## config.mk

```make
export PLATFORM = asap7
export DESIGN_NAME = param_updown_counter
export DESIGN_NICKNAME = d
export VERILOG_FILES = /design/src/rtl/counter_pkg.sv /design/src/rtl/param_updown_counter.sv
export SDC_FILE = /design/constraint.sdc
export NUM_CORES = 1
export LEC_CHECK = 0
export BUFFER_PORTS_ARGS = -buffer_cell BUFx2_ASAP7_75t_R
export CORE_AREA = 0.5 0.5 4.6 4.8
export CORNER = TC
export CTS_BUF_LIST = BUFx16f_ASAP7_75t_R
export DETAILED_ROUTE_END_ITERATION = 12
export DIE_AREA = 0 0 5.1 5.3
export PLACE_DENSITY = 0.61
export SKIP_CTS_REPAIR_TIMING = 1
export SLEW_MARGIN = 20
export SYNTH_ARGS = -nofsm -noshare
export SYNTH_HDL_FRONTEND = slang
export SYNTH_SLANG_ARGS = --single-unit
export TNS_END_PERCENT = 100
```

## constraint.sdc

```tcl
# times in ps, capacitances in fF
create_clock -name clk -period 250 [get_ports clk]
set_input_delay 12.5 -clock clk [delete_from_list [all_inputs] [get_ports clk]]
set_output_delay 12.5 -clock clk [all_outputs]
set_load 2 [all_outputs]
```

## src/rtl/counter_pkg.sv

```systemverilog
// Shared constants for the up/down counter family: direction encodings
// and the default width/modulus used when a counter is not parameterised.
package counter_pkg;

    localparam logic DIR_UP   = 1'b1;
    localparam logic DIR_DOWN = 1'b0;

    localparam int unsigned     DEFAULT_WIDTH   = 4;
    localparam longint unsigned DEFAULT_MODULUS = 16;

endpackage

```

## src/rtl/param_updown_counter.sv

```systemverilog
// Modulo-N up/down counter with synchronous load and cascadable terminal count.
// q counts 0..MODULUS-1. tc is combinational, so it can drive the en of the
// next stage and advance that stage on the same edge, with no ripple delay.
// Compile-time option: define COUNTER_SATURATE_EN to hold at the limits
// instead of wrapping. tc still flags the limit while en is high.
module param_updown_counter
    import counter_pkg::*;
#(
    parameter int unsigned     WIDTH   = DEFAULT_WIDTH,
    parameter longint unsigned MODULUS = DEFAULT_MODULUS
) (
    input  logic             clk,
    input  logic             reset,
    input  logic             en,
    input  logic             up,
    input  logic             load,
    input  logic [WIDTH-1:0] d,
    output logic [WIDTH-1:0] q,
    output logic             tc
);

    // Arithmetic is one bit wider than q. This lets MODULUS == 2**WIDTH be
    // represented, and lets a load value be compared against it directly.
    localparam logic [WIDTH:0] MOD_EXT = (WIDTH+1)'(MODULUS);
    localparam logic [WIDTH:0] LAST    = (WIDTH+1)'(MODULUS - 1);
    localparam logic [WIDTH:0] ZERO    = '0;
    localparam logic [WIDTH:0] ONE     = (WIDTH+1)'(1);

`ifdef COUNTER_SATURATE_EN
    localparam logic [WIDTH:0] AFTER_LAST = LAST;
    localparam logic [WIDTH:0] AFTER_ZERO = ZERO;
`else
    localparam logic [WIDTH:0] AFTER_LAST = ZERO;
    localparam logic [WIDTH:0] AFTER_ZERO = LAST;
`endif

    // Out-of-range load values clamp to the top of the count range.
    function automatic logic [WIDTH-1:0] clamp_load(input logic [WIDTH-1:0] val);
        logic [WIDTH:0] ext;
        logic [WIDTH:0] res;
        ext = {1'b0, val};
        res = (ext < MOD_EXT) ? ext : LAST;
        return res[WIDTH-1:0];
    endfunction

    // One count step in the requested direction. Past a limit, the counter
    // wraps or saturates, depending on the build.
    function automatic logic [WIDTH-1:0] count_step(input logic [WIDTH-1:0] cur,
                                                    input logic             dir);
        logic [WIDTH:0] ext;
        logic [WIDTH:0] res;
        ext = {1'b0, cur};
        if (dir == DIR_UP) begin
            res = (ext == LAST) ? AFTER_LAST : ext + ONE;
        end else begin
            res = (ext == ZERO) ? AFTER_ZERO : ext - ONE;
        end
        return res[WIDTH-1:0];
    endfunction

    logic [WIDTH-1:0] load_val;
    logic [WIDTH-1:0] step_val;
    logic [WIDTH:0]   q_ext;
    logic             at_limit;

    assign load_val = clamp_load(d);
    assign step_val = count_step(q, up);
    assign q_ext    = {1'b0, q};

    // Limit for the current direction: top when counting up, zero when counting down.
    assign at_limit = (up == DIR_DOWN) ? (q_ext == ZERO) : (q_ext == LAST);

    // tc is masked by reset and load, because neither of those edges performs a count step.
    assign tc = ~reset & en & ~load & at_limit;

    // Count register: reset has priority over load, load over enable; otherwise q holds.
    always_ff @(posedge clk) begin
        if (reset) begin
            q <= '0;
        end else if (load) begin
            q <= load_val;
        end else if (en) begin
            q <= step_val;
        end
    end

endmodule

```

## asap7_excerpts/config.mk

```make
# Some lines of asap7/config.mk
# The design's config.mk overrides what is set with ?=.
export DONT_USE_CELLS          = *x1p*_ASAP7* *xp*_ASAP7*
export DONT_USE_CELLS          += SDF* ICG*
export PLACE_DENSITY ?= 0.60
export MIN_ROUTING_LAYER       ?= M2
export MIN_CLK_ROUTING_LAYER   ?= M4
export MAX_ROUTING_LAYER       ?= M7
```

## asap7_excerpts/tech.lef

```lef
# Some lines of asap7/lef/asap7_tech_1x_201209.lef
LAYER M2
  TYPE ROUTING ;
  DIRECTION HORIZONTAL ;
  WIDTH 0.018 ;
  PITCH 0.045 0.036 ;
END M2
LAYER M3
  TYPE ROUTING ;
  DIRECTION VERTICAL ;
  PITCH 0.036 ;
  WIDTH 0.018 ;
END M3
LAYER M4
  TYPE ROUTING ;
  DIRECTION HORIZONTAL ;
  PITCH 0.048 ;
  WIDTH 0.024 ;
END M4
LAYER M5
  TYPE ROUTING ;
  DIRECTION VERTICAL ;
  PITCH 0.048 ;
  WIDTH 0.024 ;
END M5
LAYER M6
  TYPE ROUTING ;
  DIRECTION HORIZONTAL ;
  PITCH 0.064 ;
  WIDTH 0.032 ;
END M6
LAYER M7
  TYPE ROUTING ;
  DIRECTION VERTICAL ;
  PITCH 0.064 ;
  WIDTH 0.032 ;
  TYPE ROUTING ;
  DIRECTION VERTICAL ;
END M7
# Some lines of asap7/lef/asap7sc7p5t_28_R_1x_220121a.lef
SITE asap7sc7p5t
  CLASS CORE ;
  SIZE 0.054 BY 0.270 ;
END asap7sc7p5t
```

## asap7_excerpts/setRC.tcl

```tcl
# Some lines of asap7/setRC.tcl
# kohm/um and fF/um, for estimates until the routed wires are extracted.
set_layer_rc -layer M2 -resistance 4.62311E-02 -capacitance 1.84542E-01
set_layer_rc -layer M3 -resistance 3.63251E-02 -capacitance 1.53955E-01
set_layer_rc -layer M4 -resistance 2.03083E-02 -capacitance 1.89434E-01
set_layer_rc -layer M5 -resistance 1.93005E-02 -capacitance 1.71593E-01
set_layer_rc -layer M6 -resistance 1.18619E-02 -capacitance 1.76146E-01
set_layer_rc -layer M7 -resistance 1.25311E-02 -capacitance 1.47030E-01
set_wire_rc -signal -resistance 3.23151E-02 -capacitance 1.73323E-01
set_wire_rc -clock -resistance 5.13971E-02 -capacitance 1.44549E-01
```

## asap7_excerpts/cells.lib

```liberty
/* Excerpt of the cell library that the flow read, with its values unchanged. It holds, for a
   selection of cell families, the type with the most total area after synthesis of the first run.
   It also covers part of the worst setup path after synthesis of the first run. Some of that path's
   arcs have their delay table, with only the index points near the path's slews and loads. All
   files have the units and conditions of the first. Other cells, attributes and tables are omitted.
   */
/* asap7/lib/NLDM/asap7sc7p5t_INVBUF_RVT_TT_nldm_220122.lib.gz */
library (asap7sc7p5t_INVBUF_RVT_TT_nldm_211120) {
  delay_model : table_lookup;
  capacitive_load_unit (1,ff);
  leakage_power_unit : "1pW";
  time_unit : "1ps";
  voltage_unit : "1V";
  input_threshold_pct_fall : 50;
  input_threshold_pct_rise : 50;
  nom_temperature : 25;
  nom_voltage : 0.7;
  output_threshold_pct_fall : 50;
  output_threshold_pct_rise : 50;
  slew_lower_threshold_pct_fall : 10;
  slew_lower_threshold_pct_rise : 10;
  slew_upper_threshold_pct_fall : 90;
  slew_upper_threshold_pct_rise : 90;
  operating_conditions (PVT_0P7V_25C) {
    process : 1;
    temperature : 25;
    voltage : 0.7;
  }
  lu_table_template (delay_template_7x7_x1) {
    variable_1 : input_net_transition;
    variable_2 : total_output_net_capacitance;
  }
  cell (INVx3_ASAP7_75t_R) {
    area : 0.0729;
    pin (Y) {
      direction : output;
      function : "!A";
      timing () {
        related_pin : "A";
        timing_sense : negative_unate;
        timing_type : combinational;
        cell_rise (delay_template_7x7_x1) {
          index_1 ("40, 80");
          index_2 ("1.44, 2.88, 5.76");
          values ( \
            "12.9711, 17.0825, 23.2044", \
            "17.4145, 23.0968, 31.5099" \
          );
        }
      }
    }
    pin (A) {
      direction : input;
      capacitance : 1.76686;
    }
  }
}
/* asap7/lib/NLDM/asap7sc7p5t_OA_RVT_TT_nldm_211120.lib.gz */
library (asap7sc7p5t_OA_RVT_TT_nldm_211120) {
  lu_table_template (delay_template_7x7_x1) {
    variable_1 : input_net_transition;
    variable_2 : total_output_net_capacitance;
  }
  cell (OA21x2_ASAP7_75t_R) {
    area : 0.10206;
    pin (Y) {
      direction : output;
      function : "(A1 * B) + (A2 * B)";
      timing () {
        related_pin : "A2";
        timing_sense : positive_unate;
        timing_type : combinational;
        cell_rise (delay_template_7x7_x1) {
          index_1 ("10, 20, 40");
          index_2 ("1.44, 2.88");
          values ( \
            "21.9589, 25.6327", \
            "25.0815, 28.7889", \
            "30.4579, 34.2161" \
          );
        }
      }
    }
    pin (A1) {
      direction : input;
      capacitance : 0.554684;
    }
    pin (A2) {
      direction : input;
      capacitance : 0.584891;
    }
    pin (B) {
      direction : input;
      capacitance : 0.572654;
    }
  }
}
/* asap7/lib/NLDM/asap7sc7p5t_SEQ_RVT_TT_nldm_220123.lib */
library (asap7sc7p5t_SEQ_RVT_TT_nldm_220123) {
  lu_table_template (delay_template_7x7) {
    variable_1 : input_net_transition;
    variable_2 : total_output_net_capacitance;
  }
  cell (DFFHQNx1_ASAP7_75t_R) {
    area : 0.2916;
    leakage_power () {
      value : 229.737;
    }
    pin (QN) {
      direction : output;
      function : "IQN";
      timing () {
        related_pin : "CLK";
        timing_sense : non_unate;
        timing_type : rising_edge;
        cell_fall (delay_template_7x7) {
          index_1 ("5, 10");
          index_2 ("1.44, 2.88, 5.76");
          values ( \
            "50.6291, 58.9449, 71.3712", \
            "52.3665, 60.6831, 73.1098" \
          );
        }
      }
    }
    pin (CLK) {
      direction : input;
      capacitance : 0.474736;
    }
    pin (D) {
      direction : input;
      capacitance : 0.558822;
    }
    ff (IQN,IQNN) {
      clocked_on : "CLK";
      next_state : "!D";
    }
  }
}
/* asap7/lib/NLDM/asap7sc7p5t_SIMPLE_RVT_TT_nldm_211120.lib.gz */
library (asap7sc7p5t_SIMPLE_RVT_TT_nldm_211120) {
  lu_table_template (delay_template_7x7_x1) {
    variable_1 : input_net_transition;
    variable_2 : total_output_net_capacitance;
  }
  cell (AND4x2_ASAP7_75t_R) {
    area : 0.11664;
    leakage_power () {
      value : 141.391;
    }
    pin (Y) {
      direction : output;
      function : "(A * B * C * D)";
      timing () {
        related_pin : "C";
        timing_sense : positive_unate;
        timing_type : combinational;
        cell_rise (delay_template_7x7_x1) {
          index_1 ("5, 10, 20, 40");
          index_2 ("1.44, 2.88");
          values ( \
            "35.3745, 40.118", \
            "36.4583, 41.1861", \
            "38.2882, 43.0265", \
            "41.8059, 46.535" \
          );
        }
      }
    }
    pin (A) {
      direction : input;
      capacitance : 0.594102;
    }
    pin (B) {
      direction : input;
      capacitance : 0.551155;
    }
    pin (C) {
      direction : input;
      capacitance : 0.548683;
    }
    pin (D) {
      direction : input;
      capacitance : 0.565816;
    }
  }
  cell (XOR2x2_ASAP7_75t_R) {
    area : 0.16038;
    leakage_power () {
      value : 239.295;
    }
    pin (Y) {
      direction : output;
      function : "(A * !B) + (!A * B)";
    }
    pin (A) {
      direction : input;
      capacitance : 0.920837;
    }
    pin (B) {
      direction : input;
      capacitance : 0.972031;
    }
  }
}
```

# --- After elaboration in Yosys (flattened, before gate mapping) ---
# Index checks and enable logic that the tools add are counted.
op_classes:
  add_sub_neg: 2
  reduce_logical: 3
  eq_ne: 1
  bitwise: 5
  mux: 6
op_table:
  columns: ["op", "count"]
  rows:
  - ["two-way mux 4 bit", 5]
  - ["zero test 5 bit", 1]
  - ["adder 4 x 1 -> 4 bit, second input constant", 1]
  - ["== test 4 bit, second input constant", 1]
  - ["zero test 4 bit", 1]
  - ["subtractor 4 x 1 -> 4 bit, second input constant", 1]
  - ["bitwise AND 1 bit", 3]
  - ["NOT 1 bit", 2]
  - ["nonzero test 2 bit", 1]
  - ["two-way mux 1 bit", 1]
totals:
  inputBits: 9
  register_bits: 4
  output_inout_bits: 5
  elab_cells: 18

# --- Logic depth before layout (Yosys ltp) ---
# Gate-level depths: netlist of the first run.
depth:
  ltp_word: 5
  depth_mapped: 4
  ltp_nobuf: 4

# --- Least setup slack after synthesis of the first run ---
# Ideal clock, no wire load.
synth_path:
  path_type: "reg2out"
  from: "register q[0]"
  to: "output port tc"
  path_buffers: 0
  path_slack_ps: 51.0
  t_arrival_ps: 186.5
  required_time_ps: 237.5
  stages_incl_launch_ff: 5
  cell_sequence: "DFFHQNx1 > INVx3 > AND4x2 > OA21x2 > AND4x2"
synth_via:
  elab_chain_len: 3
  elab_cells_between_ends: 4
  classes_between: "eq/ne (1); mux (1); bitwise (1); reduce/logical (1)"
synth_lines:
  columns: ["element", "line_no", "text"]
  rows:
  - ["start: declaration", "param_updown_counter.sv:18", "output logic [WIDTH-1:0] q,"]
  - ["start signal: assignment", "param_updown_counter.sv:81", "q <= load_val;"]
  - ["start signal: assignment", "param_updown_counter.sv:83", "q <= step_val;"]
  - ["== test 4 bit / zero test 5 bit (equally long branches)", "param_updown_counter.sv:71", "assign at_limit = (up == DIR_DOWN) ? (q_ext == ZERO) : (q_ext == LAST);"]
  - ["two-way mux 1 bit (*)", "param_updown_counter.sv:71", null]
  - ["bitwise AND 1 bit (*)", "param_updown_counter.sv:74", "assign tc = ~reset & en & ~load & at_limit;"]
  - ["end: declaration", "param_updown_counter.sv:19", "output logic tc"]
# Mark *: on every way between the ends. The rest lies on a longest branch, timed or not.

# --- Final worst setup path of the first run ---
# Same ends and word-level chain as after synthesis.

# --- The excerpt's cells in the synthesized netlist of the first run ---
synth_cells_by_type:
  columns: ["cell", "count", "area_um2"]
  rows:
  - ["DFFHQNx1", 4, 1.166]
  - ["AND4x2", 5, 0.583]
  - ["XOR2x2", 2, 0.321]
  - ["OA21x2", 2, 0.204]
  - ["INVx3", 2, 0.146]
  - ["other types (17)", 26, 2.464]
  - ["total", 41, 4.884]

# --- Slew, load and delay along the worst setup path after synthesis of the first run ---
# Ideal clock, no wire load.
synth_launch:
  path_type: "reg2out"
  launch_clock_arrival_ps: 0.0
synth_arcs:
  columns: ["cell", "arc", "edge_in_out", "in_slew_ps", "fanout", "load_cap_fF", "arc_delay_ps"]
  rows:
  - ["DFFHQNx1", "CLK->QN", "rise->fall", 0.0, 5, 4.74, 65.2]
  - ["INVx3", "A->Y", "fall->rise", 46.7, 3, 3.10, 18.6]
  - ["AND4x2", "C->Y", "rise->rise", 21.1, 3, 2.39, 41.6]
  - ["OA21x2", "A2->Y", "rise->rise", 21.3, 1, 0.55, 23.1]
  - ["AND4x2", "C->Y", "rise->rise", 8.6, 1, 2.00, 38.0]
synth_path_end:
  t_arrival_ps: 186.5
  required_time_ps: 237.5
  path_slack_ps: 51.0

==> results.yml, run 1 <==
cts:
  clock_latency_ps: 34
  clock-root-buffer: "BUFx16f"
  cts_buffer_depth: 2
  clkTransAtPathRegs_ps: 7
  cts_buffers: 3
  cts.htree.levels: 1
  cts_sinks: 4
  cts_tree: "done"
worst_hold_path:
  hold_path_class: "in -> reg"
sta:
  setup_viol: 0
  slew_violations: 0
  grt_setup_unrepaired: "true"
  clock.fmax_mhz: 4052
  period_minus_slack_ps: 246.8
  slew_headroom_pct: 84.26
  worstMarginPinSlew_ps: 50.38
  fin_crit_sh_pct: 98.72
  setup_slack_ps: 3.203
  hold_viol_final: 0
  fin_skew_ps: 0.5872
detailed_routing:
  routed_wl_um: 94
  drt_pass1_iterations: 3
  vias_per_cell: 4.719
  postRouteAntennaNets: 0
  vias: 420
  routedWlPerCell_um: 1.056
  drt_drc_violations_left: 0
  drt-initial-drc-count: 2
worst_setup_path:
  arrival_ps: 234
  cp-startpoint: "q[0]"
  critPathMostFrequentCell: "AND4x2"
  path_class: "reg -> out"
  cp_cell_sequence: "INVx3, AND4x2, OA21x2, AND4x2, BUFx3"
  slowest_delay_ps: 70
  cp_max_fo: 5
  critPathCaptureType: "primary output"
  r2r_start: "q[0]"
  cp-start-kind: "flop"
  required_ps: 238
  timing.rr.end: "q[1]"
  slowest_stage: "DFFHQNx2"
  r2r_setup_slack_ps: 39
  cp-endpoint: "tc"
  worstRegToRegCells: 5
global_route:
  grt_usage_pct: 5.288
  grt_pass1_wl_um: 156
  gr-total-overflow: 0
  grt_max_degree: 8
  first_global_vias: 396
floorplan:
  core-area_um2: 16.40
  fp.dieW_um: 5.100
  die_h_um: 5.300
  die-area_um2: 27.03
  rows: 15
  boundaryPins: 14
  start_util_pct: 29.78
yosys:
  synth-seq-area-share_pct: 23.88
  ys_ff_latch: 4
  ys_warn_count: 1
  yosysTopAreaCell: "DFFHQNx1"
  synth_area_leaders: "DFFHQNx1 24%, AND4x2 12%, XOR2x2 6.6%, AND2x2 5.4%, OR3x1 5.4%"
  syn_inst: 41
  syn_area_um2: 4.884
  ys_types: 22
  syn_area_per_cell_um2: 0.1191
  synth_nets: 50
  synth_top_area_share_pct: 23.88
run:
  drv_cap: 0
power_and_ir_drop:
  ir_worst_vdd_uv: 5667
  leakagePower_nw: 7.098
  powerDensity_nw_per_um2: 18240
cells_and_area:
  largest_reg_flops: 4
  drive_gt1_share_pct: 62.71
  largestRegisters: "q (4)"
  num-fill-cells: 100
  regMostFlops: "q"
  fin_util_pct: 48.00
  n_antenna_cell: 0
  fin_nets: 70
  syn2layout_area_growth_pct: 61.20
run_status:
  status: "complete, no violations"
placement:
  dp_hpwl_um: 70.60
  gp_congestion: 0.4722
  port-buffer-count: 13
  dpl_worst_slack_ps: 34.37
per-stage QoR:
stage / power, W / area, µm² / cells / hold WS, ps / setup TNS, ps
after global routing: 0.0001468 / 7.873 / 89 / 14.69 / -0.5576
after floorplan: 0.00003800 / 4.884 / 41 / 26.83 / 0
after CTS: 0.0001430 / 7.669 / 87 / 13.62 / -1.828
after detailed placement: 0.00004440 / 6.707 / 84 / 49.59 / 0
final: 0.0001436 / 7.873 / 89 / 13.63 / 0
after global placement: 0.00004456 / 6.707 / 84 / 49.14 / 0
layout by cell type, fill, tap and decap left out, drive strengths merged:
master	Yosys	layout
XOR2	2	2
AO21	1	1
NOR3	1	1
OAI21	1	1
INV	8	8
BUF	0	18
OR3	3	3
NOR2	2	2
OR2	1	1
AND4	6	6
NAND3	1	1
AO32	1	1
OA211	1	1
AND2	3	3
OR5	1	1
AND3	1	1
XNOR2	2	2
OA21	2	2
DFFHQN	4	4
worst min path at each step:
| stage | endpoint | slack, ps | depth (start not counted) | from |
|---|---|---|---|---|
| 6_report | q[2] | 14 | 4 | d[2] |
| 3_5_place_dp | q[2] | 50 | 4 | d[2] |
| 2_1_floorplan | q[2] | 27 | 2 | reset |
| 3_3_place_gp | q[2] | 49 | 4 | d[2] |
| 5_1_grt | q[2] | 15 | 4 | d[2] |
| 4_1_cts | q[2] | 14 | 4 | d[2] |
critical path: cells and delay by family (launching register included):
kind	cells	cell delay, ps
compound gates	1	24
buf+inv	2	33
flops	1	70
simple gates	2	73
cell usage after synthesis (all sizes together):
library cell	instances
OA21	2
INV	8
OA211	1
AND2	3
OR3	3
OR2	1
AO21	1
NOR3	1
OR5	1
NOR2	2
AND3	1
AND4	6
XNOR2	2
OAI21	1
XOR2	2
AO32	1
NAND3	1
DFFHQN	4
kinds of logic after synthesis:
| family | Yosys count | synth area share, % |
|---|---|---|
| xor+xnor | 4 | 13.43 |
| simple gates | 19 | 40.90 |
| buf+inv | 8 | 8.657 |
| flops | 4 | 23.88 |
| compound gates | 6 | 13.13 |
layout make-up:
type	count	area, µm²	share of cell area (%)
Sequential cell	4	1.181	15.00
Multi-Input combinational cell	29	3.295	41.85
Timing Repair Buffer	15	1.137	14.44
Clock buffer	3	0.9623	12.22
Tap cell	30	0.8748	11.11
Inverter	8	0.4228	5.370
routing by layer:
metal | share of wire [%] | wire [µm] | GRT usage, % | vias to the layer above
M7 | 0 | 0 | 0 | -
M5 | 6.4 | 6 | 5.657 | 0
M2 | 43 | 40 | 12.10 | 210
M1 | - | - | - | 180
M4 | 7.4 | 7 | 1.239 | 9
M6 | 0 | 0 | 0 | 0
M3 | 43 | 40 | 7.711 | 21
where the power goes:
part / switching [W] / internal (W) / total, W
Clock: 0.0000156 / 0.0000825 / 0.0000981
Combinational: 0.00000904 / 0.0000122 / 0.0000213
Sequential: 0.00000269 / 0.0000215 / 0.0000242
Total: 0.0000274 / 0.000116 / 0.000144
Note: power is estimated with default switching activity, not from simulation.
==> run 2, diff against run 1 <==
--- a/config.mk
+++ b/config.mk
@@ -8,10 +8,10 @@
 export BUFFER_PORTS_ARGS = -buffer_cell BUFx2_ASAP7_75t_R
 export CORE_AREA = 0.5 0.5 4.6 4.8
 export CORNER = TC
-export CTS_BUF_LIST = BUFx16f_ASAP7_75t_R
 export DETAILED_ROUTE_END_ITERATION = 12
 export DIE_AREA = 0 0 5.1 5.3
 export PLACE_DENSITY = 0.61
+export RECOVER_POWER = 100
 export SKIP_CTS_REPAIR_TIMING = 1
 export SLEW_MARGIN = 20
 export SYNTH_ARGS = -nofsm -noshare
==> run 2 against run 1 <==
Compared with the run above:
- setup slack improved by 1.2 ps
- wire length fell by 2.1%
- sequential share of layout area rose by 1.4 points
- register-to-register slack improved by 3 ps
- critical path type unchanged
==> results.yml, run 2 (synthesis gave the netlist of run 1 again) <==
worst_setup_path:
  critPathCaptureType: "primary output"
  slowest_stage: "DFFHQNx1"
  path_class: "reg -> out"
  cp_cell_sequence: "INVx3, AND4x2, OA21x2, AND4x2, BUFx3"
  cp-start-kind: "flop"
  arrival_ps: 233
  cp_max_fo: 4
  critPathMostFrequentCell: "AND4x2"
  required_ps: 238
  slowest_delay_ps: 65
cells_and_area:
  regArea_um2: 1.181
  multi_input_area_um2: 3.295
  final_cell_mix: "17 x BUFx2, 5 x INVx1, 5 x AND4x2"
  syn2layout_area_growth_pct: 47.17
  regMostFlops: "q"
  drive_gt1_share_pct: 63.33
  n_antenna_cell: 0
  final_cells: 90
  largest_reg_flops: 4
  final_area_um2: 7.188
  num-fill-cells: 98
  layout.cells.most_common: "BUFx2"
  largestRegisters: "q (4)"
  fin_nets: 71
floorplan:
  core-area_um2: 16.40
  die-area_um2: 27.03
  rows: 15
  fp.dieW_um: 5.100
  die_h_um: 5.300
  start_util_pct: 29.78
  boundaryPins: 14
cts:
  cts.htree.levels: 1
  cts_buffer_depth: 2
  clock-root-buffer: "BUFx2"
  cts_sinks: 4
  cts_buffers: 3
  clock_latency_ps: 34
  cts_tree: "done"
  clkTransAtPathRegs_ps: 11
placement:
  dpl_worst_slack_ps: 34.37
  place_area_um2: 6.707
  gp_congestion: 0.4722
  dp_hpwl_um: 70.60
  dp_cells: 84
  port-buffer-count: 13
sta:
  fin_skew_ps: 0.5083
  clock.fmax_mhz: 4071
  worstMarginPinSlew_ps: 52.45
  hold_ws_ps: 11.73
  slew_violations: 0
  hold_viol_final: 0
  grt_setup_unrepaired: "true"
  period_minus_slack_ps: 245.6
  setup_slack_ps: 4.388
  slew_headroom_pct: 83.61
  setup_viol: 0
  fin_crit_sh_pct: 98.24
detailed_routing:
  postRouteAntennaNets: 0
  vias_per_cell: 4.800
  routedWlPerCell_um: 1.022
  drt_drc_violations_left: 0
  vias: 432
  drt_pass1_iterations: 2
  routed_wl_um: 92
  drt-initial-drc-count: 1
power_and_ir_drop:
  ir_worst_vdd_uv: 2277
  powerDensity_nw_per_um2: 9123
  leakagePower_nw: 5.813
global_route:
  grt_pass1_wl_um: 151
  grt_max_degree: 8
  first_global_vias: 391
  gr-total-overflow: 0
  grt_usage_pct: 4.756
run:
  drv_cap: 0
run_status:
  status: "complete, no violations"
worst_hold_path:
  hold_path_class: "in -> reg"
-- run 2: changes by cell type in the layout (fill, tap and decap cells not counted) --
cell,previous run,this run
BUFx16f,3,0
BUFx2,12,17
BUFx3,3,2
-- run 2: metrics by stage --
| step | power [W] | utilization [%] | TNS [ps] |
|---|---|---|---|
| floorplan | 0.00003800 | - | 0 |
| global placement | 0.00004456 | 40.89 | 0 |
| detailed placement | 0.00004440 | 40.89 | 0 |
| CTS | 0.00006418 | 42.22 | -3.136 |
| global route | 0.00006793 | 43.82 | -0.4082 |
| finish | 0.00006558 | 43.82 | 0 |
-- run 2: worst max-delay path, delay by kind of cell, from the launching register on --
kind / cells / cell delay, ps
AOI/OAI and AO/OA: 1 / 24
and+or+nand+nor: 2 / 75
buffers and inverters: 2 / 34
DFF: 1 / 65
-- run 2: worst paths after layout --
path                            start    to  slack [ps]  depth (start not counted)
worst min register to register   q[2]  q[2]          81                          2
worst max-delay path             q[1]    tc           4                          5
worst min-delay path             d[2]  q[2]          12                          4
worst max register to register   q[0]  q[1]          42                          5
-- run 2: final cells by class --
class	count	share of cell area [%]
multi-input combinational	29	45.84
timing repair buffer	16	16.63
sequential	4	16.43
tap	30	12.17
inverter	8	5.882
clock buffer	3	3.043
-- run 2: metal layers --
metal  global-route usage (%)  routed length, µm
M7                          0                  0
M6                          0                  0
M5                      3.661                  5
M4                     0.3540                  7
M3                      7.589                 39
M2                      12.10                 40
-- run 2: power by group --
part	internal [W]	switching [W]
Combinational	0.0000124	0.00000918
Clock	0.0000121	0.00000790
Sequential	0.0000214	0.00000265
==> run 3, diff against run 2 <==
--- a/config.mk
+++ b/config.mk
@@ -10,6 +10,7 @@
 export CORNER = TC
 export DETAILED_ROUTE_END_ITERATION = 12
 export DIE_AREA = 0 0 5.1 5.3
+export GPL_TIMING_DRIVEN = 0
 export PLACE_DENSITY = 0.61
 export RECOVER_POWER = 100
 export SKIP_CTS_REPAIR_TIMING = 1
==> run 3 against run 2 <==
Compared with the run above:
- sequential share of layout area fell by 0.13 points
- global-route usage is essentially flat
- first-iteration DRC count rose to 3.0 times the previous value
- final cell count rose by 1.1%
- power is 0.65% lower
- clock power decreased by 2%
- cell area rose by 0.81%
- non-clock buffer count increased by 1
- fmax up 2.0%
- wire length unchanged
- combinational power barely moved
- via count is 4.4% higher
- critical path type unchanged
==> results.yml, run 3 (synthesis gave the netlist of run 1 again) <==
worst_setup_path:
  arrival_ps: 228
  r2r_start: "q[0]"
  critPathCaptureType: "primary output"
  cp-startpoint: "q[1]"
  cp-start-kind: "flop"
  required_ps: 238
  cp_max_fo: 4
  path_class: "reg -> out"
cells_and_area:
  n_antenna_cell: 0
  syn2layout_area_growth_pct: 48.37
  fin_nets: 72
  drive_gt1_share_pct: 63.93
  largest_reg_flops: 4
  layout.cells.most_common: "BUFx2"
  final_cell_mix: "19 x BUFx2, 5 x INVx1, 5 x AND4x2"
  largestRegisters: "q (4)"
  final_area_um2: 7.246
  regMostFlops: "q"
cts:
  cts_tree: "done"
  cts_buffers: 3
  cts_buffer_depth: 2
  cts.htree.levels: 1
  clkTransAtPathRegs_ps: 10
  clock_latency_ps: 35
  cts_sinks: 4
  clock-root-buffer: "BUFx2"
global_route:
  first_global_vias: 403
  grt_max_degree: 8
  grt_pass1_wl_um: 148
  grt_usage_pct: 4.758
  gr-total-overflow: 0
power_and_ir_drop:
  leakagePower_nw: 5.881
  powerDensity_nw_per_um2: 8991
  ir_worst_vdd_uv: 2886
floorplan:
  rows: 15
  fp.dieW_um: 5.100
  die_h_um: 5.300
  boundaryPins: 14
  core-area_um2: 16.40
  start_util_pct: 29.78
  die-area_um2: 27.03
run:
  drv_cap: 0
detailed_routing:
  drt_pass1_iterations: 2
  vias_per_cell: 4.956
  drt-initial-drc-count: 3
  vias: 451
  postRouteAntennaNets: 0
  drt_drc_violations_left: 0
  routed_wl_um: 92
  routedWlPerCell_um: 1.011
sta:
  period_minus_slack_ps: 240.9
  slew_headroom_pct: 84.24
  worstMarginPinSlew_ps: 50.44
  setup_tns_ps: 0
  clock.fmax_mhz: 4152
  hold_viol_final: 0
  slew_violations: 0
  fin_crit_sh_pct: 96.34
  fin_skew_ps: 1.769
  setup_viol: 0
  grt_setup_unrepaired: "false"
run_status:
  status: "complete, no violations"
worst_hold_path:
  hold_path_class: "in -> reg"
  worstHoldStart: "d[2]"
placement:
  gp_congestion: 0.4722
  dp_hpwl_um: 70.40
  port-buffer-count: 13
  place_area_um2: 6.707
-- run 3: cell types whose count changed in the layout (fill, tap and decap cells not counted), sizes merged --
cell / before / now
BUF: 19 / 20
-- run 3: worst paths after layout --
check | to | slack (ps) | cells after the start
worst max-delay path | tc | 9 | 5
worst min-delay path | q[2] | 13 | 4
worst max register to register | q[1] | 42 | 5
worst min register to register | q[2] | 81 | 2
-- run 3: critical path: stages, from the launching register on --
cell,delay (ps)
DFFHQNx1,65
INVx3,14
AND4x2,37
OA21x2,22
AND4x2,34
BUFx2,21
-- run 3: routing by layer --
metal / track usage (%) / routed length, µm
M2: 11.31 / 37
M3: 7.222 / 39
M6: 0 / 0
M4: 1.770 / 8
M7: 0 / 0
M5: 3.661 / 6
-- run 3: layout make-up --
cell class / instances / area [µm²]
multi-input cells: 29 / 3.295
inverters: 8 / 0.4228
clock buffers: 3 / 0.2187
repair buffers: 17 / 1.254
flip-flops and latches: 4 / 1.181
fillers: 101 / 9.156
well taps: 30 / 0.8748
-- run 3: power breakdown --
part | total, W | internal [W] | leakage (nW) | switching [W]
Sequential | 0.0000240 | 0.0000214 | 0.960 | 0.00000259
Clock | 0.0000196 | 0.0000121 | 0.205 | 0.00000758
Combinational | 0.0000215 | 0.0000124 | 4.72 | 0.00000915
-- run 3: through the flow --
stage | util (%) | setup slack [ps] | hold slack [ps] | instances | power, W
floorplan | - | 50.96 | 26.83 | 41 | 0.00003800
global placement | 40.89 | 33.26 | 49.31 | 84 | 0.00004447
detailed placement | 40.89 | 32.42 | 49.13 | 84 | 0.00004447
CTS | 42.22 | -4.946 | 12.15 | 87 | 0.00006414
global route | 44.18 | 2.694 | 12.45 | 91 | 0.00006757
finish | 44.18 | 9.143 | 12.52 | 91 | 0.00006515
